--- config.mk ---
export PLATFORM = asap7
export DESIGN_NAME = fetch_stage
export DESIGN_NICKNAME = d
export VERILOG_FILES = /design/src/rtl/arm_pkg.sv /design/src/rtl/fetch_stage_if_id_reg.sv /design/src/rtl/fetch_stage.sv
export SDC_FILE = /design/constraint.sdc
export NUM_CORES = 1
export LEC_CHECK = 0
export BUFFER_PORTS_ARGS = -buffer_cell BUFx3_ASAP7_75t_R
export CORE_AREA = 1 1 10.9 18.4
export CORNER = BC
export CTS_CLUSTER_SIZE = 28
export DETAILED_ROUTE_END_ITERATION = 6
export DIE_AREA = 0 0 11.9 19.4
export HOLD_SLACK_MARGIN = 15.0
export PLACE_DENSITY_LB_ADDON = 0.1
export SLEW_MARGIN = 0
export SYNTH_ARGS = -nofsm -noshare
export SYNTH_HDL_FRONTEND = slang
export SYNTH_SLANG_ARGS = --single-unit
--- constraint.sdc ---
# times in ps, capacitances in fF
create_clock -name i_clk -period 280 [get_ports i_clk]
set_input_delay 42 -clock i_clk [delete_from_list [all_inputs] [get_ports i_clk]]
set_output_delay 42 -clock i_clk [all_outputs]
set_load 2 [all_outputs]
--- src/rtl/arm_pkg.sv ---
// Shared ARM pipeline definitions: word width, bubble encoding, reset PC and
// the fetch FSM state encoding.
package arm_pkg;

  localparam int WORD_W = 32;
  localparam logic [WORD_W-1:0] INSTR_NOP    = 32'h0000_0000;
  localparam logic [WORD_W-1:0] RESET_PC_DEF = 32'h0000_0000;

  typedef enum logic [1:0] {
    ST_RUN   = 2'd0,
    ST_STALL = 2'd1,
    ST_FAULT = 2'd2
  } fetch_state_e;

  // True when the word index of a byte address lies inside instruction memory.
  function automatic logic pc_in_range(input logic [WORD_W-1:0] pc,
                                       input int unsigned mem_words);
    return {2'b00, pc[WORD_W-1:2]} < mem_words;
  endfunction

endpackage

--- src/rtl/fetch_stage_if_id_reg.sv ---
// IF/ID pipeline register: {pc, instr, valid}. Flush inserts a bubble,
// load captures a fetched word, otherwise the contents are held.
module if_id_reg
  import arm_pkg::*;
(
  input  logic              i_clk,
  input  logic              i_rst,
  input  logic              i_flush,
  input  logic              i_load,
  input  logic [WORD_W-1:0] i_pc,
  input  logic [WORD_W-1:0] i_instr,
  output logic [WORD_W-1:0] o_pc,
  output logic [WORD_W-1:0] o_instr,
  output logic              o_valid
);

  logic [WORD_W-1:0] r_pc;
  logic [WORD_W-1:0] r_instr;
  logic              r_valid;

  always_ff @(posedge i_clk) begin
    if (!i_rst || i_flush) begin
      r_pc    <= '0;
      r_instr <= INSTR_NOP;
      r_valid <= 1'b0;
    end else if (i_load) begin
      r_pc    <= i_pc;
      r_instr <= i_instr;
      r_valid <= 1'b1;
    end
  end

  assign o_pc    = r_pc;
  assign o_instr = r_instr;
  assign o_valid = r_valid;

endmodule

--- src/rtl/fetch_stage.sv ---
// Instruction-fetch stage: program counter, fetch FSM (RUN/STALL/FAULT),
// valid-fetch counter and the IF/ID register feeding decode.
module fetch_stage
  import arm_pkg::*;
#(
  parameter logic [WORD_W-1:0] RESET_PC  = RESET_PC_DEF,
  parameter int unsigned       MEM_WORDS = 1024
) (
  input  logic              i_clk,
  input  logic              i_rst,
  input  logic              i_freeze,
  input  logic              i_branch_taken,
  input  logic [WORD_W-1:0] i_branch_addr,
  output logic [WORD_W-1:0] o_instr_addr,
  input  logic [WORD_W-1:0] i_instruction,
  output logic [WORD_W-1:0] o_if_id_pc,
  output logic [WORD_W-1:0] o_if_id_instr,
  output logic              o_if_id_valid,
  output logic              o_fetch_fault,
  output logic [WORD_W-1:0] o_fetch_count
);

  fetch_state_e      r_state;
  logic [WORD_W-1:0] r_pc;
  logic [WORD_W-1:0] r_count;
  logic              r_fault;

  logic [WORD_W-1:0] w_pc_next;
  logic [WORD_W-1:0] w_branch_pc;
  logic              w_faulting;
  logic              w_advance;
  logic              w_flush;

  assign w_pc_next   = r_pc + 32'd4;
  assign w_branch_pc = i_branch_addr & ~32'h3;
  // An out-of-range PC never fetches, even if FAULT was not entered through RUN.
  assign w_faulting  = (r_state == ST_FAULT) || !pc_in_range(r_pc, MEM_WORDS);
  assign w_advance   = !i_branch_taken && !w_faulting && !i_freeze;
  assign w_flush     = i_branch_taken || w_faulting;

  always_ff @(posedge i_clk) begin
    if (!i_rst) begin
      r_pc    <= RESET_PC;
      r_count <= '0;
      r_fault <= 1'b0;
      r_state <= ST_RUN;
    end else if (i_branch_taken) begin
      r_pc    <= w_branch_pc;
      r_state <= pc_in_range(w_branch_pc, MEM_WORDS) ? ST_RUN : ST_FAULT;
    end else if (w_faulting) begin
      r_fault <= 1'b1;
      r_state <= ST_FAULT;
    end else if (i_freeze) begin
      r_state <= ST_STALL;
    end else begin
      r_pc    <= w_pc_next;
      r_count <= r_count + 32'd1;
      r_state <= pc_in_range(w_pc_next, MEM_WORDS) ? ST_RUN : ST_FAULT;
    end
  end

  if_id_reg u_if_id (
    .i_clk   (i_clk),
    .i_rst   (i_rst),
    .i_flush (w_flush),
    .i_load  (w_advance),
    .i_pc    (w_pc_next),
    .i_instr (i_instruction),
    .o_pc    (o_if_id_pc),
    .o_instr (o_if_id_instr),
    .o_valid (o_if_id_valid)
  );

  assign o_instr_addr  = r_pc;
  assign o_fetch_fault = r_fault;
  assign o_fetch_count = r_count;

endmodule

* After elaboration in Yosys (flattened, before gate mapping)
Cells that the tools add are included.
Cells by class: equal/unequal tests 3, magnitude comparators 3, mux-type cells 8, add/sub/neg operators 2, reduce and logical (&&, ||, !) cells 15, bitwise operators 4
Operator list (count):
- two-way mux 32 bit | 3
- less-than comparator 30 x 11 -> 1 bit, second input constant | 3
- adder 32 x 1 -> 32 bit, second input constant | 1
- adder 32 x 3 -> 32 bit, second input constant | 1
- two-way mux 2 bit | 5
- AND reduction 2 bit | 3
- logical NOT 1 bit | 5
- inverter 1 bit | 4
- logical OR 1 bit | 3
- AND reduction 3 bit | 1
- equality test 2 bit, second input constant | 1
- logical AND 1 bit | 2
- inequality test 2 x 1 -> 1 bit, second input constant | 1
- inequality test 2 bit, second input constant | 1
- OR reduction 2 bit | 1
Storage, ports and cells: flip-flop bits (word level) 132, word-level logic and storage cells 43, input bits 68

* Longest topological paths before layout
Gate-level depths: netlist of run 1.
word-level depth 6, depth in mapped cells 9, depth with buffers taken out 6

* By module
A second synthesis of run 1 with hierarchy kept.
Unflattened totals: cells, all modules 812, area total of the unflattened synthesis 99.290 µm²
By module, submodules not included:
- fetch_stage | area each 55.739 µm², times used 1, cells each 460, sequential area each 18.954 µm²
- if_id_reg | area each 43.550 µm², times used 1, cells each 352, sequential area each 18.954 µm²

* Worst setup path before layout of run 1
No wires, ideal clock.
kind register to register, from register r_count[13], in the netlist o_fetch_count[13], to register r_count[31], in the netlist o_fetch_count[31], arrival time 222.6 ps, slack 42.2 ps, data required time 264.8 ps, cell stages (with the launch flop) 7, clock period less this slack 237.8 ps, cell sequence DFFHQNx1 -> OR4x2 -> OR5x1 -> OR4x1 -> OR4x2 -> OAI21x1 -> AND3x2
Between the ends: cells in the longest elaborated chain, start to end 1
RTL lines:
- start, declared | RTL line fetch_stage.sv:25 | logic [WORD_W-1:0] r_count;
- start signal, assigned | RTL line fetch_stage.sv:57 | r_count <= r_count + 32'd1;
- adder 32 x 1 -> 32 bit | RTL line fetch_stage.sv:57
Every way passes these cells. A chain may end at the register's enable or synchronous reset.

* Worst setup path after layout of run 1
from register r_pc[31], in the netlist o_instr_addr[31], to register r_pc[7], in the netlist o_instr_addr[7]
Between the ends: cells in the longest elaborated chain, start to end 5
RTL lines:
- start, declared | RTL line fetch_stage.sv:24 | logic [WORD_W-1:0] r_pc;
- start signal, assigned | RTL line fetch_stage.sv:48 | r_pc <= w_branch_pc;
- start signal, assigned | RTL line fetch_stage.sv:56 | r_pc <= w_pc_next;
- less-than comparator 30 x 11 -> 1 bit | RTL line arm_pkg.sv:18 | return {2'b00, pc[WORD_W-1:2]} < mem_words;
- logical NOT 1 bit | RTL line fetch_stage.sv:37 | assign w_faulting = (r_state == ST_FAULT) || !pc_in_range(r_pc, MEM_WORDS);
- logical OR 1 bit | RTL line fetch_stage.sv:37
- inequality test 2 bit (no source line)
- AND reduction 2 bit (no source line)
Every way passes these cells.

==> reports/results.ini, run 1 <==
[routing]
drt_first_iter_violations = 104
routed-via-count = 6352
wl_mm = 1.84
wire_per_inst_microns = 1.78
dr.pass1.iters = 3
postRouteAntennaNets = 0
routed_via_density = 6.14
drc = 0

[sta]
skew_ps = 4.16
whs_ps = 17.1
hold_violations = 0
fin_crit_sh_pct = 89.0
min_period_ps = 249
setup_viol = 0
max_freq_mhz = 4010
tns_ps = 0
slew_headroom_pct = 65.7
drv_slew = 0
rsz0062_at_grt = false
worst_slew_pin_slew_ps = 110

[die]
dieArea_sq_um = 231
coreArea_sq_um = 170
start_util_pct = 49.7
die_y_microns = 19.4
pin_count = 198
rows = 64
die_w_microns = 11.9

[grt]
grtUsageTotal_pct = 9.72
grt_pass1_wl_mm = 2.91
grt_max_degree = 53
grt_pass1_vias = 6280
grt-ovfl-total = 0

[setup_path]
r2r-start = o_instr_addr[31]
rr_worst_depth = 7
crit_path_frequent_cell = OAI21x1
critPathKind = reg -> reg
slowest_stage = OR5x1
cp-start-kind = register
reg2reg_to = o_instr_addr[7]
critPathArrivalTime_ps = 301
r2r_slack_ps = 31
critPathCaptureType = register
critPathLaunch = o_instr_addr[31]
worstPathRequired_ps = 332
crit_chain = AND4x1 -> OAI21x1 -> OR5x1 -> BUFx3 -> OR3x1 -> OAI21x1 -> OA21x2
path_max_fanout = 17
cp-endpoint = o_instr_addr[7]
max_stage_delay_ps = 67

[clock_network]
ctsHtreeMaxLevel = 4
clockBufferDepth = 2
clk_latency_ps = 62
cts_tree = done
clkTransAtPathRegs_ps = 12
clock-sinks = 128
numCtsBuffers = 17
postCtsSetupBuffers = 0
cts_root_buffer = BUFx4

[synth]
synthFlopType = DFFHQNx1
ys_types = 28
synthAdderAreaFrac_pct = 0
ys_ff_latch = 128
synth_top_cells_by_count = INVx1 (134), DFFHQNx1 (128), AND2x2 (67), OR2x2 (44), OA211x2 (41)
syn_inst = 687
synth_simple_gate_area_share_pct = 26.8
yosys.area.top_type = DFFHQNx1
synth_top_area_share_pct = 44.2
postSynthAreaPerCell_sq_um = 0.123
synth_comb_area_leader = simple AND/OR/NAND/NOR gates
synth_compound_area_share_pct = 13.8
syn_area_sq_um = 84.5
synth_warnings = 1
ys_seq_area_share_pct = 44.2
synth_xor_area_share_pct = 4.40
yosys.cell_count.top_type = INVx1
async_flop_share_pct = 0
synthTopCellsByArea = DFFHQNx1 (44%), AND2x2 (6.9%), INVx1 (6.9%)

[cells_and_area]
nFillCells = 958
register_area_sq_um = 37.3
drive_gt1_share_pct = 50.2
diodes = 0
multi_input_area_sq_um = 38.0
final_cells = 1035
area_delta_synth_final_pct = 30.8
final_nets = 962

[power_and_ir_drop]
ir_drop_v = 0.00734
power.internal_mw = 1.33
switching_share_pct = 21.6
p_seq_share_pct = 42.1
power.switching_mw = 0.365
power.density_nw_per_um2 = 15300
p_leak_nw = 78.6
finalPower_mw = 1.69
pwr-share-clk_pct = 48.5
combPwrFrac_pct = 9.4

[placement]
io_buffers = 191
gp_congestion = 0.552
dp.cells = 978
hpwl_mm = 1.41

[worst_hold_path]
hold_class = in -> reg

[status]
status = finished clean

[job]
cap_violations = 0

cell families (layout without fill, tap and decap cells):
logic type,Yosys count,in the layout
other,1,4
xor gates and xnor gates,23,23
buffers and inverters,177,394
and+or+nand+nor,249,249
AOI/OAI and AO/OA,109,109
DFF,128,128
cell type report:
cell class / instances / share of cell area [%]
Clock inverter: 5 / 0.356
Tap cell: 128 / 3.38
Timing Repair Buffer: 228 / 17.8
Tie cell: 4 / 0.158
Clock buffer: 27 / 4.82
Inverter: 134 / 5.30
Sequential cell: 128 / 33.8
Multi-Input combinational cell: 381 / 34.4
timing repair:
item	in CTS	in global routing
endpoints found under the hold margin	18	7
gates resized for setup	0	0
hold buffers	18	7
power groups by stage:
| stage | Sequential [mW] | Clock [mW] | Combinational, mW |
|---|---|---|---|
| after floorplan | 0.731 | 0 | 0.102 |
| after global placement | 0.733 | 0 | 0.150 |
| after detailed placement | 0.733 | 0 | 0.151 |
| after CTS | 0.712 | 0.829 | 0.157 |
| after global routing | 0.712 | 0.848 | 0.166 |
| final | 0.712 | 0.819 | 0.159 |
routing by layer:
layer	vias up	global-route usage (%)	wire (microns)
M7	-	0	0
M6	0	0	0
M5	0	3.54	79
M4	111	3.72	171
M3	346	21.2	963
M2	3277	18.5	624
M1	2618	-	-
through the flow:
step / util, % / worst slack, ps / area (sq um)
floorplan: - / 42.2 / 84.6
global placement: 60.6 / 32.3 / 103
detailed placement: 60.6 / 30.1 / 103
CTS: 64.8 / 32.4 / 110
global route: 65.1 / 25.0 / 110
finish: 65.1 / 30.7 / 110
layout by cell type (no fill, tap or decap), types with 2 or more instances in the layout:
| master | instances |
|---|---|
| AND3x1 | 40 |
| BUFx10 | 16 |
| AOI21x1 | 4 |
| BUFx12 | 2 |
| OR2x2 | 44 |
| INVx3 | 4 |
| BUFx24 | 2 |
| BUFx3 | 202 |
| AND3x2 | 2 |
| OR4x1 | 20 |
| BUFx2 | 27 |
| AND4x1 | 12 |
| BUFx4f | 4 |
| OA21x2 | 15 |
| DFFHQNx1 | 128 |
| XNOR2x1 | 2 |
| INVx1 | 134 |
| XNOR2x2 | 20 |
| OR4x2 | 4 |
| OA211x2 | 41 |
| TIELOx1 | 4 |
| OAI21x1 | 17 |
| AND2x2 | 67 |
| OR3x1 | 23 |
| OR5x1 | 7 |
| NAND2x1 | 23 |
| NOR2x1 | 4 |
| AND5x1 | 2 |
| AO21x1 | 30 |
worst max-delay path: cells and delay by family (launching register included):
family | cells | cell delay [ps]
compound gates | 3 | 32
flops | 1 | 44
simple gates | 3 | 120
buf+inv | 1 | 38
how the worst min path moves through the flow:
stage / to / cells after the start / start / slack [ps]
2_1_floorplan: u_if_id.o_pc[4] / 2 / u_if_id.o_pc[4] / 44
3_5_place_dp: u_if_id.o_pc[31] / 2 / u_if_id.o_pc[31] / 41
3_3_place_gp: u_if_id.o_pc[22] / 2 / u_if_id.o_pc[22] / 41
5_1_grt: o_instr_addr[4] / 3 / i_branch_addr[4] / 15
6_report: o_instr_addr[25] / 4 / i_branch_addr[25] / 17
4_1_cts: o_instr_addr[23] / 4 / i_branch_addr[23] / 15
flip-flops by register name (all words and copies together) (netlist names):
| register | count |
|---|---|
| r_state | 2 |
| u_if_id.o_pc | 30 |
| o_instr_addr | 30 |
| u_if_id.o_instr | 32 |
| u_if_id.o_valid | 1 |
| o_fetch_count | 32 |
| o_fetch_fault | 1 |
No activity file was read; power rests on OpenSTA's default activity.
==> inputs of run 2 (changes only) <==
- ABC_AREA: default -> 1
- CORE_AREA: 1 1 10.9 18.4 -> 1 1 12.2 20.6
- DIE_AREA: 0 0 11.9 19.4 -> 0 0 13.2 21.6
==> reports/results.ini, run 2 <==
[die]
rows = 72
coreArea_sq_um = 216
start_util_pct = 50.2
die_y_microns = 21.6
die_w_microns = 13.2
pin_count = 198
dieArea_sq_um = 285

[setup_path]
critPathArrivalTime_ps = 303
rr_worst_depth = 9
cp-start-kind = register
critPathKind = reg -> reg
worstPathRequired_ps = 328
critPathLaunch = o_instr_addr[23]
critPathCaptureType = register
r2r-start = o_instr_addr[23]
path_max_fanout = 21

[synth]
syn_area_sq_um = 109
postSynthAreaPerCell_sq_um = 0.119
yosys.area.top_type = DFFHQNx1
synthFlopType = DFFHQNx1
synth_top_cells_by_count = INVx1 (140), DFFHQNx1 (128), NAND2x1 (88), NOR2x1 (86), OA21x2 (78)
synth_top_area_share_pct = 34.4
ys_seq_area_share_pct = 34.4
syn_inst = 910
synth_warnings = 1
ys_ff_latch = 128
ys_types = 33
yosys.cell_count.top_type = INVx1
async_flop_share_pct = 0
synthTopCellsByArea = DFFHQNx1 (34%), OA21x2 (7.3%), NAND2x1 (7.1%)

[sta]
worst_slew_pin_slew_ps = 148
slew_headroom_pct = 53.9
skew_ps = 5.54
min_period_ps = 255
tns_ps = 0
fin_crit_sh_pct = 91.0
max_freq_mhz = 3930
hold_violations = 0
rsz0062_at_grt = false
drv_slew = 0
setup_viol = 0
worst_slack_ps = 25.3

[power_and_ir_drop]
combPwrFrac_pct = 11.4
power.internal_mw = 1.43
finalPower_mw = 1.86
power.density_nw_per_um2 = 13100
p_seq_share_pct = 38.3
switching_share_pct = 22.9
ir_drop_v = 0.0101
power.switching_mw = 0.427
pwr-share-clk_pct = 50.3
p_leak_nw = 96.9

[grt]
grt_max_degree = 62
grtUsageTotal_pct = 11.5
grt_pass1_wl_mm = 4.12
grt-ovfl-total = 0
grt_pass1_vias = 8187

[cells_and_area]
layout_common_cells = BUFx3 (209), INVx1 (139), DFFHQNx1 (128), BUFx2 (115), NAND2x1 (88)
nFillCells = 1231
final_nets = 1279
area_delta_synth_final_pct = 31.0
drive_gt1_share_pct = 46.2
diodes = 0
post-route-util_pct = 65.8
final_common_cell = BUFx3

[placement]
hpwl_mm = 2.01
gp_congestion = 0.593
post-place-ws_ps = 28.5
io_buffers = 191

[routing]
routed-via-count = 8420
drt_first_iter_violations = 128
postRouteAntennaNets = 0
wl_m2_microns = 840
wire_per_inst_microns = 1.93
drc = 0
wl_mm = 2.64
routed_via_density = 6.15
route.m3.wl_mm = 1.50
route.m4.wl_microns = 168
dr.pass1.iters = 4

[clock_network]
clk_latency_ps = 65
clockBufferDepth = 2
cts_root_buffer = BUFx4
numCtsBuffers = 17
ctsHtreeMaxLevel = 4
clock-sinks = 128
ctsResizeCount = 0
clkTransAtPathRegs_ps = 12
cts_tree = done

[worst_hold_path]
hold_class = in -> reg
min_from = i_branch_addr[3]
min_path_cells = 5

[job]
cap_violations = 0

[status]
status = finished clean

## run 2: path summary, 6_finish.rpt
check / end / slack, ps
worst min register to register: u_if_id.o_pc[19] / 42
worst max-delay path: o_instr_addr[8] / 25
worst min-delay path: o_instr_addr[3] / 18
worst max register to register: o_instr_addr[8] / 25
## run 2: final cells by class
class	instances	area [sq um]	share of cell area, %
clock inverters	6	0.554	0.390
clock buffers	26	5.96	4.19
multi-input cells	582	59.8	42.1
repair buffers	330	27.5	19.4
flip-flops and latches	128	37.3	26.2
tie cells	4	0.175	0.123
well taps	144	4.20	2.95
inverters	148	6.60	4.64
## run 2: power groups by stage
stage / logic (mW) / registers (mW) / clock network [mW]
finish: 0.212 / 0.712 / 0.937
global placement: 0.175 / 0.733 / 0
global route: 0.220 / 0.712 / 0.969
detailed placement: 0.175 / 0.733 / 0
floorplan: 0.119 / 0.733 / 0
CTS: 0.209 / 0.712 / 0.945
## run 2: per-layer routing
metal	vias to the layer above	track usage (%)	part of all wire (%)
M6	0	0	0
M3	411	27.6	57
M7	-	0	0
M5	0	4.60	5.1
M1	3474	-	-
M2	4407	20.2	32
M4	128	3.09	6.4
## run 2: cells by family after synthesis
logic type / Yosys count / synth area share, %
buf+inv: 199 / 10.4
simple gates: 334 / 28.6
other cells: 1 / 0.0403
xor+xnor: 30 / 4.43
flops: 128 / 34.4
compound gates: 218 / 22.1
## run 2: through the flow
stage / area [sq um] / hold slack (ps) / cells
5_1_grt: 142 / 16.1 / 1368
6_report: 142 / 18.4 / 1368
3_5_place_dp: 127 / 41.7 / 1221
4_1_cts: 141 / 15.0 / 1358
2_1_floorplan: 109 / 42.3 / 913
3_3_place_gp: 127 / 41.6 / 1221
## run 2: worst max-delay path, stage by stage, from the launching register on
cell,delay (ps)
DFFHQNx1,47
AND4x1,27
AND2x2,15
AND4x2,31
NAND2x2,14
NOR2x2,22
INVx2,32
NOR2x1,23
NOR2x1,12
AOI21x1,9
## run 2: timing repair
item / in CTS / in global routing
hold endpoints to repair: 67 / 10
setup buffers: 0 / 0
hold buffers: 105 / 10
==> inputs of run 3 (changes only) <==
- PLACE_DENSITY: default -> 0.76
- PLACE_DENSITY_LB_ADDON: 0.1 -> default
- RECOVER_POWER: default -> 100
==> reports/results.ini, run 3 (same netlist as run 2, synthesis figures left out) <==
[die]
coreArea_sq_um = 216
rows = 72
dieArea_sq_um = 285
die_w_microns = 13.2
start_util_pct = 50.2
die_y_microns = 21.6
pin_count = 198

[power_and_ir_drop]
p_leak_nw = 91.5
combPwrFrac_pct = 11.4
power.switching_mw = 0.400
finalPower_mw = 1.79
pwr-share-clk_pct = 48.8
p_seq_share_pct = 39.8
power.density_nw_per_um2 = 12800
switching_share_pct = 22.4
ir_drop_v = 0.00820
power.internal_mw = 1.39

[setup_path]
worstPathRequired_ps = 337
cp-endpoint = u_if_id.o_pc[4]
r2r-start = o_instr_addr[23]
critPathCaptureType = register
max_stage_delay_ps = 48
r2r_slack_ps = 25
critPathLaunch = o_instr_addr[23]
critPathKind = reg -> reg
critPathArrivalTime_ps = 312
crit_chain = AND4x1 -> AND2x2 -> AND4x1 -> NAND2x1 -> NOR2x2 -> BUFx6f -> BUFx6f -> NOR2x1 -> OA21x2
path_max_fanout = 28
rr_worst_depth = 9
reg2reg_to = u_if_id.o_pc[4]
cp-start-kind = register
slowest_stage = DFFHQNx1

[placement]
post-place-ws_ps = 36.8
gp_congestion = 0.573
io_buffers = 191
dp.cells = 1222
hpwl_mm = 1.95
placed_area_sq_um = 127

[sta]
worst_slew_pin_slew_ps = 160
slew_headroom_pct = 50.0
worst_slack_ps = 24.9
drv_slew = 0
hold_violations = 0
max_freq_mhz = 3920
skew_ps = 4.24
whs_ps = 17.4
min_period_ps = 255
rsz0062_at_grt = false
fin_crit_sh_pct = 91.1
tns_ps = 0
setup_viol = 0

[job]
cap_violations = 0

[cells_and_area]
final_cell_area_sq_um = 139
nFillCells = 1207
final_cells = 1363
area_delta_synth_final_pct = 28.3
post-route-util_pct = 64.4
final_nets = 1275
register_area_sq_um = 37.3
multi_input_area_sq_um = 59.6
layout_common_cells = BUFx2 (236), INVx1 (143), DFFHQNx1 (128), NAND2x1 (89), NOR2x1 (87)
drive_gt1_share_pct = 45.2
diodes = 0
final_common_cell = BUFx2

[grt]
grtUsageTotal_pct = 11.3
grt-ovfl-total = 0
grt_max_degree = 46
grt_pass1_vias = 8277
grt_pass1_wl_mm = 4.07

[clock_network]
clkTransAtPathRegs_ps = 12
clk_latency_ps = 62
numCtsBuffers = 17
clockBufferDepth = 2
clock-sinks = 128
cts_root_buffer = BUFx4
ctsHtreeMaxLevel = 4
cts_tree = done

[worst_hold_path]
hold_class = in -> reg
min_path_cells = 4

[status]
status = finished clean

[routing]
dr.pass1.iters = 4
wire_per_inst_microns = 1.89
routed-via-count = 8427
routed_via_density = 6.18
drt_first_iter_violations = 78
drc = 0
postRouteAntennaNets = 0
wl_mm = 2.57

## run 3: layout make-up
type / instances / share of cell area, %
flip-flops and latches: 128 / 26.8
multi-input cells: 582 / 42.8
inverters: 148 / 4.70
well taps: 144 / 3.02
clock buffers: 27 / 4.10
tie cells: 4 / 0.126
repair buffers: 326 / 18.2
clock inverters: 4 / 0.230
## run 3: what timing repair did
action,in CTS,in global routing
hold endpoints to repair,67,7
setup buffers,0,0
resized for setup,0,0
hold buffers,103,7
## run 3: how the worst min path moves through the flow
| stage | start | end |
|---|---|---|
| finish | i_rst | o_fetch_count[1] |
| detailed placement | u_if_id.o_pc[29] | u_if_id.o_pc[29] |
| global route | i_rst | o_fetch_count[1] |
| global placement | u_if_id.o_pc[13] | u_if_id.o_pc[13] |
| CTS | i_rst | o_fetch_count[1] |
| floorplan | o_fetch_count[1] | o_fetch_count[1] |
## run 3: worst max-delay path: cells and delay by family (launching register included)
| kind | cells | cell delay, ps |
|---|---|---|
| AND/OR/NAND/NOR | 6 | 125 |
| buffers and inverters | 2 | 50 |
| flip-flops | 1 | 48 |
| AO/OA/AOI/OAI | 1 | 18 |
## run 3: metal layers
layer / global-route usage [%] / up-vias / wire length [microns]
M7: 0 / - / 0
M6: 0 / 0 / 0
M5: 4.44 / 0 / 132
M4: 3.48 / 123 / 205
M3: 26.2 / 431 / 1420
M2: 20.4 / 4408 / 819
M1: - / 3465 / -
## run 3: power by group through the flow
stage	Clock (mW)	Sequential, mW	Combinational [mW]
floorplan	0	0.733	0.119
global placement	0	0.733	0.173
detailed placement	0	0.733	0.174
CTS	0.882	0.712	0.206
global route	0.905	0.712	0.213
finish	0.872	0.712	0.205
